===== config.mk =====
export PLATFORM = asap7
export DESIGN_NAME = multi_step_sync_filter
export DESIGN_NICKNAME = d
export VERILOG_FILES = /design/src/rtl/cdc_pkg.sv /design/src/rtl/sync_filter_channel.sv /design/src/rtl/multi_step_sync_filter.sv
export SDC_FILE = /design/constraint.sdc
export NUM_CORES = 1
export LEC_CHECK = 0
export ABC_AREA = 1
export BUFFER_PORTS_ARGS = -buffer_cell BUFx2_ASAP7_75t_R
export CAP_MARGIN = 20
export CORE_UTILIZATION = 30
export CORNER = TC
export DETAILED_ROUTE_END_ITERATION = 16
export PLACE_DENSITY = 0.52
export RECOVER_POWER = 25
export SLEW_MARGIN = 40
export SYNTH_ARGS = -nofsm -noshare
export SYNTH_HDL_FRONTEND = slang
export SYNTH_HIERARCHICAL = 1
export SYNTH_MINIMUM_KEEP_SIZE = 0
export SYNTH_SLANG_ARGS = --single-unit
export TNS_END_PERCENT = 30

===== constraint.sdc =====
# times in ps, capacitances in fF
create_clock -name in_clk -period 160 [get_ports in_clk]
set_input_delay 16 -clock in_clk [delete_from_list [all_inputs] [get_ports in_clk]]
set_output_delay 16 -clock in_clk [all_outputs]
set_load 1 [all_outputs]

===== src/rtl/cdc_pkg.sv =====
// Constants and helpers shared by the clock-domain-crossing blocks.
package cdc_pkg;

    localparam int CDC_MIN_SYNC_STAGES = 2;

    // Bits needed to hold values 0..value-1. The result is never below 1, so it is always usable as a vector width.
    function automatic int cdc_clog2(input int value);
        int result;
        result = 1;
        for (int i = 1; i < 31; i++) begin
            if ((1 << i) < value) begin
                result = i + 1;
            end
        end
        return result;
    endfunction

endpackage


===== src/rtl/sync_filter_channel.sv =====
// One channel: flop-chain synchroniser, stability filter, and registered level/rise/fall outputs.
module sync_filter_channel
    import cdc_pkg::*;
#(
    parameter int   SYNC_STAGES   = 2,
    parameter int   FILTER_CYCLES = 4,
    parameter logic RESET_VALUE   = 1'b0
) (
    input  logic i_clk,
    input  logic i_rst_n,
    input  logic i_data,
    input  logic i_filter_en,
    output logic o_data,
    output logic o_rise,
    output logic o_fall
);

    localparam int                CNT_W    = cdc_clog2(FILTER_CYCLES + 1);
    localparam logic [CNT_W-1:0] CNT_LAST = CNT_W'(FILTER_CYCLES - 1);
    localparam logic [CNT_W-1:0] CNT_ONE  = CNT_W'(1);

    logic [SYNC_STAGES-1:0] r_sync;
    logic [CNT_W-1:0]       r_cnt;
    logic                   r_data;
    logic                   r_rise;
    logic                   r_fall;

    logic                   w_sync;
    logic [CNT_W-1:0]       w_cnt_next;
    logic                   w_data_next;

    assign w_sync = r_sync[SYNC_STAGES-1];

    // Bit 0 is the metastability-catching flop and is read only by bit 1.
    always_ff @(posedge i_clk or negedge i_rst_n) begin
        if (!i_rst_n) begin
            r_sync <= {SYNC_STAGES{RESET_VALUE}};
        end else begin
            r_sync <= {r_sync[SYNC_STAGES-2:0], i_data};
        end
    end

    always_comb begin
        w_data_next = r_data;
        w_cnt_next  = '0;
        if (!i_filter_en) begin
            w_data_next = w_sync;
        end else if (w_sync == r_data) begin
            w_cnt_next = '0;
        end else if (r_cnt == CNT_LAST) begin
            w_data_next = w_sync;
        end else begin
            w_cnt_next = r_cnt + CNT_ONE;
        end
    end

    always_ff @(posedge i_clk or negedge i_rst_n) begin
        if (!i_rst_n) begin
            r_data <= RESET_VALUE;
            r_cnt  <= '0;
            r_rise <= 1'b0;
            r_fall <= 1'b0;
        end else begin
            r_data <= w_data_next;
            r_cnt  <= w_cnt_next;
            r_rise <= ~r_data & w_data_next;
            r_fall <= r_data & ~w_data_next;
        end
    end

    assign o_data = r_data;
    assign o_rise = r_rise;
    assign o_fall = r_fall;

endmodule


===== src/rtl/multi_step_sync_filter.sv =====
// Multi-channel synchroniser with per-channel glitch filter and edge pulses, all in the in_clk domain.
module multi_step_sync_filter
    import cdc_pkg::*;
#(
    parameter int                  CHANNELS      = 4,
    parameter int                  SYNC_STAGES   = 2,
    parameter int                  FILTER_CYCLES = 4,
    parameter logic [CHANNELS-1:0] RESET_VALUE   = {CHANNELS{1'b0}}
) (
    input  logic                in_clk,
    input  logic                in_rst_n,
    input  logic [CHANNELS-1:0] in_data,
    input  logic                in_filter_en,
    output logic [CHANNELS-1:0] out_data,
    output logic [CHANNELS-1:0] out_rise,
    output logic [CHANNELS-1:0] out_fall
);

    if (SYNC_STAGES < CDC_MIN_SYNC_STAGES) begin : g_bad_sync_stages
        $fatal(1, "multi_step_sync_filter: SYNC_STAGES must be at least 2");
    end
    if (FILTER_CYCLES < 1) begin : g_bad_filter_cycles
        $fatal(1, "multi_step_sync_filter: FILTER_CYCLES must be at least 1");
    end
    if (CHANNELS < 1) begin : g_bad_channels
        $fatal(1, "multi_step_sync_filter: CHANNELS must be at least 1");
    end

    for (genvar g = 0; g < CHANNELS; g++) begin : g_ch
        sync_filter_channel #(
            .SYNC_STAGES   (SYNC_STAGES),
            .FILTER_CYCLES (FILTER_CYCLES),
            .RESET_VALUE   (RESET_VALUE[g])
        ) u_ch (
            .i_clk       (in_clk),
            .i_rst_n     (in_rst_n),
            .i_data      (in_data[g]),
            .i_filter_en (in_filter_en),
            .o_data      (out_data[g]),
            .o_rise      (out_rise[g]),
            .o_fall      (out_fall[g])
        );
    end

endmodule


===== asap7_excerpts/config.mk =====
# Some lines of asap7/config.mk
# A value set with ?= is a default, which the design's own settings replace.
export DONT_USE_CELLS          = *x1p*_ASAP7* *xp*_ASAP7*
export DONT_USE_CELLS          += SDF* ICG*
export IO_PLACER_H             ?= M4
export IO_PLACER_V             ?= M5
export PLACE_DENSITY ?= 0.60
export MIN_ROUTING_LAYER       ?= M2
export MIN_CLK_ROUTING_LAYER   ?= M4
export MAX_ROUTING_LAYER       ?= M7

===== asap7_excerpts/tech.lef =====
# Some lines of asap7/lef/asap7_tech_1x_201209.lef
LAYER M2
  TYPE ROUTING ;
  DIRECTION HORIZONTAL ;
  WIDTH 0.018 ;
  PITCH 0.045 0.036 ;
END M2
LAYER M3
  TYPE ROUTING ;
  DIRECTION VERTICAL ;
  PITCH 0.036 ;
  WIDTH 0.018 ;
END M3
LAYER M4
  TYPE ROUTING ;
  DIRECTION HORIZONTAL ;
  PITCH 0.048 ;
  WIDTH 0.024 ;
END M4
LAYER M5
  TYPE ROUTING ;
  DIRECTION VERTICAL ;
  PITCH 0.048 ;
  WIDTH 0.024 ;
END M5
LAYER M6
  TYPE ROUTING ;
  DIRECTION HORIZONTAL ;
  PITCH 0.064 ;
  WIDTH 0.032 ;
END M6
LAYER M7
  TYPE ROUTING ;
  DIRECTION VERTICAL ;
  PITCH 0.064 ;
  WIDTH 0.032 ;
  TYPE ROUTING ;
  DIRECTION VERTICAL ;
END M7
# Some lines of asap7/lef/asap7sc7p5t_28_R_1x_220121a.lef
SITE asap7sc7p5t
  CLASS CORE ;
  SIZE 0.054 BY 0.270 ;
END asap7sc7p5t

===== asap7_excerpts/setRC.tcl =====
# Some lines of asap7/setRC.tcl
# Resistance in kohm and capacitance in fF, per um of wire. Final timing uses extracted values instead.
set_layer_rc -layer M2 -resistance 4.62311E-02 -capacitance 1.84542E-01
set_layer_rc -layer M3 -resistance 3.63251E-02 -capacitance 1.53955E-01
set_layer_rc -layer M4 -resistance 2.03083E-02 -capacitance 1.89434E-01
set_layer_rc -layer M5 -resistance 1.93005E-02 -capacitance 1.71593E-01
set_layer_rc -layer M6 -resistance 1.18619E-02 -capacitance 1.76146E-01
set_layer_rc -layer M7 -resistance 1.25311E-02 -capacitance 1.47030E-01
set_wire_rc -signal -resistance 3.23151E-02 -capacitance 1.73323E-01
set_wire_rc -clock -resistance 5.13971E-02 -capacitance 1.44549E-01

===== asap7_excerpts/cells.lib =====
/* Excerpt of the cell library that the flow read, with its values unchanged. It holds, for a
   selection of cell families, the type with the most total area after synthesis. Some cells of the
   worst setup path after synthesis are included. Delay tables are given for some arcs of that path,
   cut to the rows and columns near its slews and loads. All files have the units and conditions of
   the first. Other cells, attributes and tables are omitted. */
/* asap7/lib/NLDM/asap7sc7p5t_AO_RVT_TT_nldm_211120.lib.gz */
library (asap7sc7p5t_AO_RVT_TT_nldm_211120) {
  delay_model : table_lookup;
  capacitive_load_unit (1,ff);
  leakage_power_unit : "1pW";
  time_unit : "1ps";
  voltage_unit : "1V";
  input_threshold_pct_fall : 50;
  input_threshold_pct_rise : 50;
  nom_temperature : 25;
  nom_voltage : 0.7;
  output_threshold_pct_fall : 50;
  output_threshold_pct_rise : 50;
  slew_lower_threshold_pct_fall : 10;
  slew_lower_threshold_pct_rise : 10;
  slew_upper_threshold_pct_fall : 90;
  slew_upper_threshold_pct_rise : 90;
  operating_conditions (PVT_0P7V_25C) {
    process : 1;
    temperature : 25;
    voltage : 0.7;
  }
  lu_table_template (delay_template_7x7_x1) {
    variable_1 : input_net_transition;
    variable_2 : total_output_net_capacitance;
  }
  cell (AOI21x1_ASAP7_75t_R) {
    area : 0.11664;
    pin (Y) {
      direction : output;
      function : "(!A1 * !B) + (!A2 * !B)";
      timing () {
        related_pin : "A2";
        timing_sense : negative_unate;
        timing_type : combinational;
        cell_rise (delay_template_7x7_x1) {
          index_1 ("10, 20, 40");
          index_2 ("2.88, 5.76");
          values ( \
            "20.0967, 31.2791", \
            "22.8172, 33.9947", \
            "27.8388, 39.3208" \
          );
        }
      }
    }
    pin (A1) {
      direction : input;
      capacitance : 1.11252;
      rise_capacitance : 1.09883;
      fall_capacitance : 1.11252;
    }
    pin (A2) {
      direction : input;
      capacitance : 0.963289;
      rise_capacitance : 0.963289;
      fall_capacitance : 0.962465;
    }
    pin (B) {
      direction : input;
      capacitance : 1.13437;
      rise_capacitance : 1.13437;
      fall_capacitance : 1.1324;
    }
  }
}
/* asap7/lib/NLDM/asap7sc7p5t_INVBUF_RVT_TT_nldm_220122.lib.gz */
library (asap7sc7p5t_INVBUF_RVT_TT_nldm_211120) {
  cell (INVx1_ASAP7_75t_R) {
    area : 0.04374;
    leakage_power () {
      value : 51.1588;
    }
    pin (Y) {
      direction : output;
      function : "!A";
    }
    pin (A) {
      direction : input;
      capacitance : 0.619928;
      rise_capacitance : 0.619928;
      fall_capacitance : 0.619647;
    }
  }
}
/* asap7/lib/NLDM/asap7sc7p5t_OA_RVT_TT_nldm_211120.lib.gz */
library (asap7sc7p5t_OA_RVT_TT_nldm_211120) {
  cell (OAI21x1_ASAP7_75t_R) {
    area : 0.11664;
    leakage_power () {
      value : 140.085;
    }
    pin (Y) {
      direction : output;
      function : "(!A1 * !A2) + (!B)";
    }
    pin (A1) {
      direction : input;
      capacitance : 1.1124;
      rise_capacitance : 1.1124;
      fall_capacitance : 1.09705;
    }
    pin (A2) {
      direction : input;
      capacitance : 0.952497;
      rise_capacitance : 0.952497;
      fall_capacitance : 0.952422;
    }
    pin (B) {
      direction : input;
      capacitance : 1.25069;
      rise_capacitance : 1.24855;
      fall_capacitance : 1.25069;
    }
  }
}
/* asap7/lib/NLDM/asap7sc7p5t_SEQ_RVT_TT_nldm_220123.lib */
library (asap7sc7p5t_SEQ_RVT_TT_nldm_220123) {
  lu_table_template (delay_template_7x7) {
    variable_1 : input_net_transition;
    variable_2 : total_output_net_capacitance;
  }
  cell (DFFASRHQNx1_ASAP7_75t_R) {
    area : 0.37908;
    leakage_power () {
      value : 288.555;
    }
    pin (QN) {
      direction : output;
      function : "IQN";
      timing () {
        related_pin : "CLK";
        timing_sense : non_unate;
        timing_type : rising_edge;
        cell_rise (delay_template_7x7) {
          index_1 ("5, 10");
          index_2 ("2.88, 5.76");
          values ( \
            "65.0016, 79.1087", \
            "66.7304, 80.8384" \
          );
        }
      }
    }
    pin (CLK) {
      direction : input;
      capacitance : 0.462899;
      rise_capacitance : 0.462899;
      fall_capacitance : 0.461096;
    }
    pin (D) {
      direction : input;
      capacitance : 0.561679;
      rise_capacitance : 0.561679;
      fall_capacitance : 0.558755;
    }
    pin (RESETN) {
      direction : input;
      capacitance : 0.73979;
      rise_capacitance : 0.73979;
      fall_capacitance : 0.737324;
    }
    pin (SETN) {
      direction : input;
      capacitance : 1.07945;
      rise_capacitance : 1.07724;
      fall_capacitance : 1.07945;
    }
    ff (IQN,IQNN) {
      clear : "!SETN";
      clocked_on : "CLK";
      next_state : "!D";
      preset : "!RESETN";
    }
  }
}
/* asap7/lib/NLDM/asap7sc7p5t_SIMPLE_RVT_TT_nldm_211120.lib.gz */
library (asap7sc7p5t_SIMPLE_RVT_TT_nldm_211120) {
  lu_table_template (delay_template_7x7_x1) {
    variable_1 : input_net_transition;
    variable_2 : total_output_net_capacitance;
  }
  cell (NAND2x2_ASAP7_75t_R) {
    area : 0.1458;
    leakage_power () {
      value : 182.471;
    }
    pin (Y) {
      direction : output;
      function : "(!A) + (!B)";
      timing () {
        related_pin : "A";
        timing_sense : negative_unate;
        timing_type : combinational;
        cell_rise (delay_template_7x7_x1) {
          index_1 ("10, 20, 40");
          index_2 ("1.44, 2.88, 5.76");
          values ( \
            "12.0015, 14.9962, 20.89", \
            "15.6461, 18.69, 24.5359", \
            "21.1904, 25.2834, 32.0861" \
          );
        }
      }
      timing () {
        related_pin : "B";
        timing_sense : negative_unate;
        timing_type : combinational;
        cell_fall (delay_template_7x7_x1) {
          index_1 ("20, 40, 80");
          index_2 ("1.44, 2.88");
          values ( \
            "10.3667, 13.2746", \
            "13.0418, 17.0663", \
            "16.1875, 21.5632" \
          );
        }
      }
    }
    pin (A) {
      direction : input;
      capacitance : 1.92205;
      rise_capacitance : 1.92205;
      fall_capacitance : 1.84754;
    }
    pin (B) {
      direction : input;
      capacitance : 2.03952;
      rise_capacitance : 2.03814;
      fall_capacitance : 2.03952;
    }
  }
  cell (NOR2x2_ASAP7_75t_R) {
    area : 0.1458;
    pin (Y) {
      direction : output;
      function : "(!A * !B)";
      timing () {
        related_pin : "B";
        timing_sense : negative_unate;
        timing_type : combinational;
        cell_fall (delay_template_7x7_x1) {
          index_1 ("40, 80, 160");
          index_2 ("1.44, 2.88");
          values ( \
            "15.4181, 19.7415", \
            "20.3562, 26.1443", \
            "27.1927, 35.0518" \
          );
        }
      }
    }
    pin (A) {
      direction : input;
      capacitance : 1.93079;
      rise_capacitance : 1.86264;
      fall_capacitance : 1.93079;
    }
    pin (B) {
      direction : input;
      capacitance : 2.05083;
      rise_capacitance : 2.05083;
      fall_capacitance : 2.04352;
    }
  }
  cell (XOR2x1_ASAP7_75t_R) {
    area : 0.17496;
    leakage_power () {
      value : 232.071;
    }
    pin (Y) {
      direction : output;
      function : "(A * !B) + (!A * B)";
    }
    pin (A) {
      direction : input;
      capacitance : 1.519;
      rise_capacitance : 1.519;
      fall_capacitance : 1.50278;
    }
    pin (B) {
      direction : input;
      capacitance : 1.52258;
      rise_capacitance : 1.52258;
      fall_capacitance : 1.4808;
    }
  }
}

# After elaboration in Yosys (flattened, before gate mapping)
# Cells that the tools add are included.
# totals
reg_bits	32
inputBits	7
out_inout_bits	12
word_cells	72
# op_classes
n_addsub	4
eq_ne	8
muxes	24
n_bitwise	16
# op_table
op	n
$mux W3	12
$add A3 B1 Y3 const B	4
$eq A3 B2 Y1 const B	4
$mux W1	12
$and A1 B1 Y1	8
$not A1 Y1	8
$eq A1 B1 Y1	4

# Depth between registers and ports, before layout
# logic_depth
ltp_word	6
mapped_depth	5
depth_no_buf	5

# By module
# The synthesis kept the hierarchy.
# modules_own_cells
mod	n_inst	cells_each	area_each_um2	seq_area_each_um2
sync_filter_channel at g_ch[1].u_ch ...	3	33	5.380	3.033
sync_filter_channel at g_ch[0].u_ch	1	31	5.293	3.033

# Least setup slack after synthesis
# No wires, ideal clock.
# synth_path
path_type	reg2reg
start	reg g_ch[0].u_ch.r_cnt[0]
end	reg g_ch[0].u_ch.r_data
setup_ps	20.5
arrival_ps	144.8
t_required_ps	139.5
slack_ps	-5.3
stages_incl_launch_ff	5
n_path_buf	0
period_less_slack_ps	165.3
cell_sequence	DFFASRHQNx1 > NOR2x2 > AOI21x1 > NAND2x2 > NAND2x2
# synth_via
elab_chain_cells	4
# synth_lines
element	line_no	text
from (decl)	sync_filter_channel.sv:23	logic [CNT_W-1:0] r_cnt;
from (signal assigned)	sync_filter_channel.sv:65	r_cnt <= w_cnt_next;
$eq A3 B2 Y1	sync_filter_channel.sv:50	end else if (r_cnt == CNT_LAST) begin
$mux W1	sync_filter_channel.sv:50	
$mux W1	sync_filter_channel.sv:48	end else if (w_sync == r_data) begin
$mux W1	sync_filter_channel.sv:46	if (!i_filter_en) begin
to (signal assigned)	sync_filter_channel.sv:64	r_data <= w_data_next;
to (decl)	sync_filter_channel.sv:24	logic r_data;
# Every way passes these cells.

# Worst setup path after layout
# layout_path
start	reg g_ch[0].u_ch.r_data
end	out out_data[0]
# layout_lines
element	line_no	text
to (decl)	multi_step_sync_filter.sv:14	output logic [CHANNELS-1:0] out_data,
# No word-level cell between the ends.

# Use of the excerpt's cells after synthesis
# synth_cells_by_type
cell	n	area_um2
DFFASRHQNx1	32	12.131
NAND2x2	8	1.166
INVx1	24	1.050
OAI21x1	7	0.816
XOR2x1	4	0.700
NOR2x2	4	0.583
AOI21x1	4	0.467
other types (10)	47	4.520
all cells	130	21.433

# Worst setup path after synthesis, arc by arc
# No wires, ideal clock.
# synth_path_start
path_type	reg2reg
launch_clk_at_ps	0.0
# synth_arcs
cell	arc	edges	in_slew_ps	load_cap_fF	arc_delay_ps
DFFASRHQNx1	CLK to QN	rise to rise	0.0	4.31	70.3
NOR2x2	B to Y	rise to fall	51.2	1.58	17.3
AOI21x1	A2 to Y	fall to rise	18.9	4.67	29.5
NAND2x2	B to Y	rise to fall	47.8	1.85	14.9
NAND2x2	A to Y	fall to rise	17.5	0.56	12.9
# synth_path_end
arrival_ps	144.8
t_required_ps	139.5
slack_ps	-5.3

==> metrics.md <==
| Metric | Value |
|---|---|
| Sw Ratio | 34.03% |
| Fin. max-slew vios | 0 |
| Min Hold Slack | -2.015 ps |
| Max Fanout on Critical Path | 2 |
| Routed M4 length | 16 microns |
| Initial Utilization | 30.40% |
| CTS root buf | BUFx2 |
| Worst Clk Skew | 3.846 ps |
| Cell Area, Synth | 21.43 sq um |
| Critical-path top delay cell | DFFASRHQNx1 |
| Worst hold path class | input pin to asynchronous set/reset pin |
| Multi-input logic area | 7.261 sq um |
| Share of cells above drive strength 1 | 43.26% |
| Fin worst setup slack | -21.58 ps |
| # IOs | 19 |
| Syn Area/Cell | 0.1649 sq um |
| Max_cap viols | 0 |
| Clock transition at path regs | 27 ps |
| Global routing's busiest layer | M3 |
| Row cnt | 31 |
| Synthesis-to-finish area growth | 36.66% |
| CTS buffer count | 5 |
| DP HPWL | 212.7 microns |
| First-pass GRT wire length | 519 microns |
| Die H | 10.45 microns |
| Drt initial violations | 19 |
| Sequential Power Share | 47.8% |
| Placed inst area | 26.77 sq um |
| Fmax achieved | 5507 MHz |
| Post-route cell area | 29.29 sq um |
| Synth warn | 36 |
| Port Buffer Count | 18 |
| Final worst-path cycle share | 113.5% |
| Clock power share | 25.6% |
| Register area | 12.13 sq um |
| CP top delay family | flip-flops |
| M3 Use GR | 7.878% |
| Number of global-route vias before repair | 1208 |
| Drt wl/cell | 1.072 microns |
| Largest stage delay, worst path | 67 ps |
| Global-route usage over all layers | 3.794% |
| Synth Instances | 130 |
| Pwr dens | 13500 mW/mm^2 |
| Synthesized flop and latch total | 32 |
| Crit path buf inv count | 3 |
| Seq/Total Area, Yosys | 56.60% |
| Final setup violation count | 15 |
| Status | finished with violations |
| M2 usage | 7.182% |
| CP endpoint kind | output pin |
| Die area | 109.2 sq um |
| Largest net degree at the start of global routing | 33 |
| Routed M2 length | 107 microns |
| CP Data Arrival Time | 166 ps |
| Max clock buf depth | 2 |
| Clk sinks | 32 |
| DP Cell Count | 248 |
| Clock H-tree levels | 2 |
| Antenna-violating nets left | 0 |
| WL M3 | 162 microns |
| GP Congestion | 0.5034 |
| Total grt overflow | 0 |
| Horiz. Die Dim | 10.45 microns |
| Final #Nets | 224 |
| Drt total wl | 297 microns |
| Final Critical Period | 181.6 ps |
| Ant diodes | 0 |
| NetSw | 134.6 uW |
| Critical path cell sequence | BUFx3, INVx3, BUFx6f |
| Core area | 70.51 sq um |
| Critical Path RT | 144 ps |
| Max VDD drop | 2424 uV |
| Critical path launch point type | flop |
| Worst Tran Pin Value | 147.4 ps |
| Non-Filler Instances | 277 |
| Crit Path Class | flop to output pin |
| Logic pwr share | 26.6% |
| Int Power | 260.9 uW |
| TritonCTS clock tree | built |
| TritonRoute pass-1 iters | 2 |
| Drt via density | 4.473 |
| Filler cells | 381 |
| Leak | 18.25 nW |
| Slew headroom | 53.95% |
| Via count | 1239 |
| Synth cell types | 17 |
| Clock Latency Late Sink | 49 ps |
| Commonest non-fill, non-tap cells in the layout | DFFASRHQNx1 (32), TIEHIx1 (32), BUFx2 (28) |
| Detailed-route DRC error count | 0 |
| Setup repair after global routing missed its margin | yes |
| Final Hold Vio Count | 3 |
| M4 Use GR | 1.653% |
| Failing checks | hold timing, setup timing |
[routing by layer]
layer  vias to the layer above  part of all wire [%]
M1                         508                     -
M2                         678                    36
M3                          36                    55
M4                          17                   5.4
M5                           0                   3.7
M6                           0                     0
M7                           -                     0
[layout make-up]
cell class              count  share of cell area (%)
flip-flops and latches     32                   41.41
well taps                  62                   6.172
repair buffers             52                   15.18
tie cells                  32                   4.779
multi-input cells          56                   24.79
inverters                  38                   6.421
clock buffers               5                   1.244
[registers in the layout, summed over array words and instances, names as in the netlist]
signal            cells
g_ch.u_ch/o_data      4
g_ch.u_ch/o_fall      4
g_ch.u_ch/o_rise      4
g_ch.u_ch/r_cnt      12
g_ch.u_ch/r_sync      8
[per-stage QoR]
stage               TNS (ps)  utilization [%]  worst slack [ps]  hold slack [ps]  total power [mW]
floorplan             -2.835                -            -2.835           -5.163            0.2485
detailed placement         0            37.97            0.4750            21.47            0.2793
global placement           0            37.97             1.423            21.39            0.2790
global route          -198.5            41.54            -30.25            1.987            0.4133
CTS                   -99.51            40.98            -23.87            2.348            0.3962
finish                -88.39            41.54            -21.58           -2.015            0.3955
[logic make-up after synthesis]
group                     count (synthesis)  share of synthesized area (%)
and+or+nand+nor                          41                          24.63
other                                     4                         0.8163
xor gates and xnor gates                  4                          3.265
buffers and inverters                    38                          8.707
AOI/OAI and AO/OA                        11                          5.986
DFF                                      32                          56.60
[cell usage after synthesis, drive strengths merged]
master	n	share of area (%)
INV	38	8.7
DFFASRHQN	32	57
AND3	13	5.7
NAND2	11	6.7
NOR2	9	4.8
OAI21	7	3.8
AOI21	4	2.2
NAND3	4	4.8
TIEHI	4	0.82
XOR2	4	3.3
NOR3	3	2.2
AND2	1	0.41
[worst register-to-register path, stage delays in order, from the launching register on]
cell	delay, ps
DFFASRHQNx1	68
BUFx3	26
XOR2x1	26
AND3x2	30
[path summary, 6_finish.rpt]
| kind | startpoint | endpoint | slack, ps | cells past startpoint |
|---|---|---|---|---|
| hold / removal | in_rst_n | g_ch[0].u_ch/o_rise$_DFF_PN0_ | -2 | 2 |
| max in group asynchronous | in_rst_n | g_ch[3].u_ch/r_cnt[1]$_DFF_PN0_ | 123 | 2 |
| setup reg to reg | g_ch[1].u_ch/o_data$_DFF_PN0_ | g_ch[1].u_ch/r_cnt[1]$_DFF_PN0_ | -6 | 3 |
| min in group in_clk | in_data[2] | g_ch[2].u_ch/r_sync[0]$_DFF_PN0_ | 16 | 4 |
| setup / recovery | g_ch[0].u_ch/o_data$_DFF_PN0_ | out_data[0] | -22 | 3 |
| hold reg to reg | g_ch[1].u_ch/r_sync[0]$_DFF_PN0_ | g_ch[1].u_ch/r_sync[1]$_DFF_PN0_ | 43 | 1 |
[power groups by stage]
stage,sequential [mW],clock (mW),combinational [mW]
finish,0.189,0.101,0.105
global route,0.190,0.112,0.112
CTS,0.189,0.106,0.101
detailed placement,0.196,0,0.0832
global placement,0.196,0,0.0830
floorplan,0.196,0,0.0521
[repair_timing]
| action | CTS | global route |
|---|---|---|
| hold buffers | 14 | 0 |
| endpoints found under the setup margin | 9 | 27 |
| endpoints found under the hold margin | 37 | 0 |
| setup buffers | 7 | 3 |
| pin swaps | 8 | 5 |
| gates resized for setup | 6 | 6 |
Note: power is estimated with default switching activity, not from simulation.
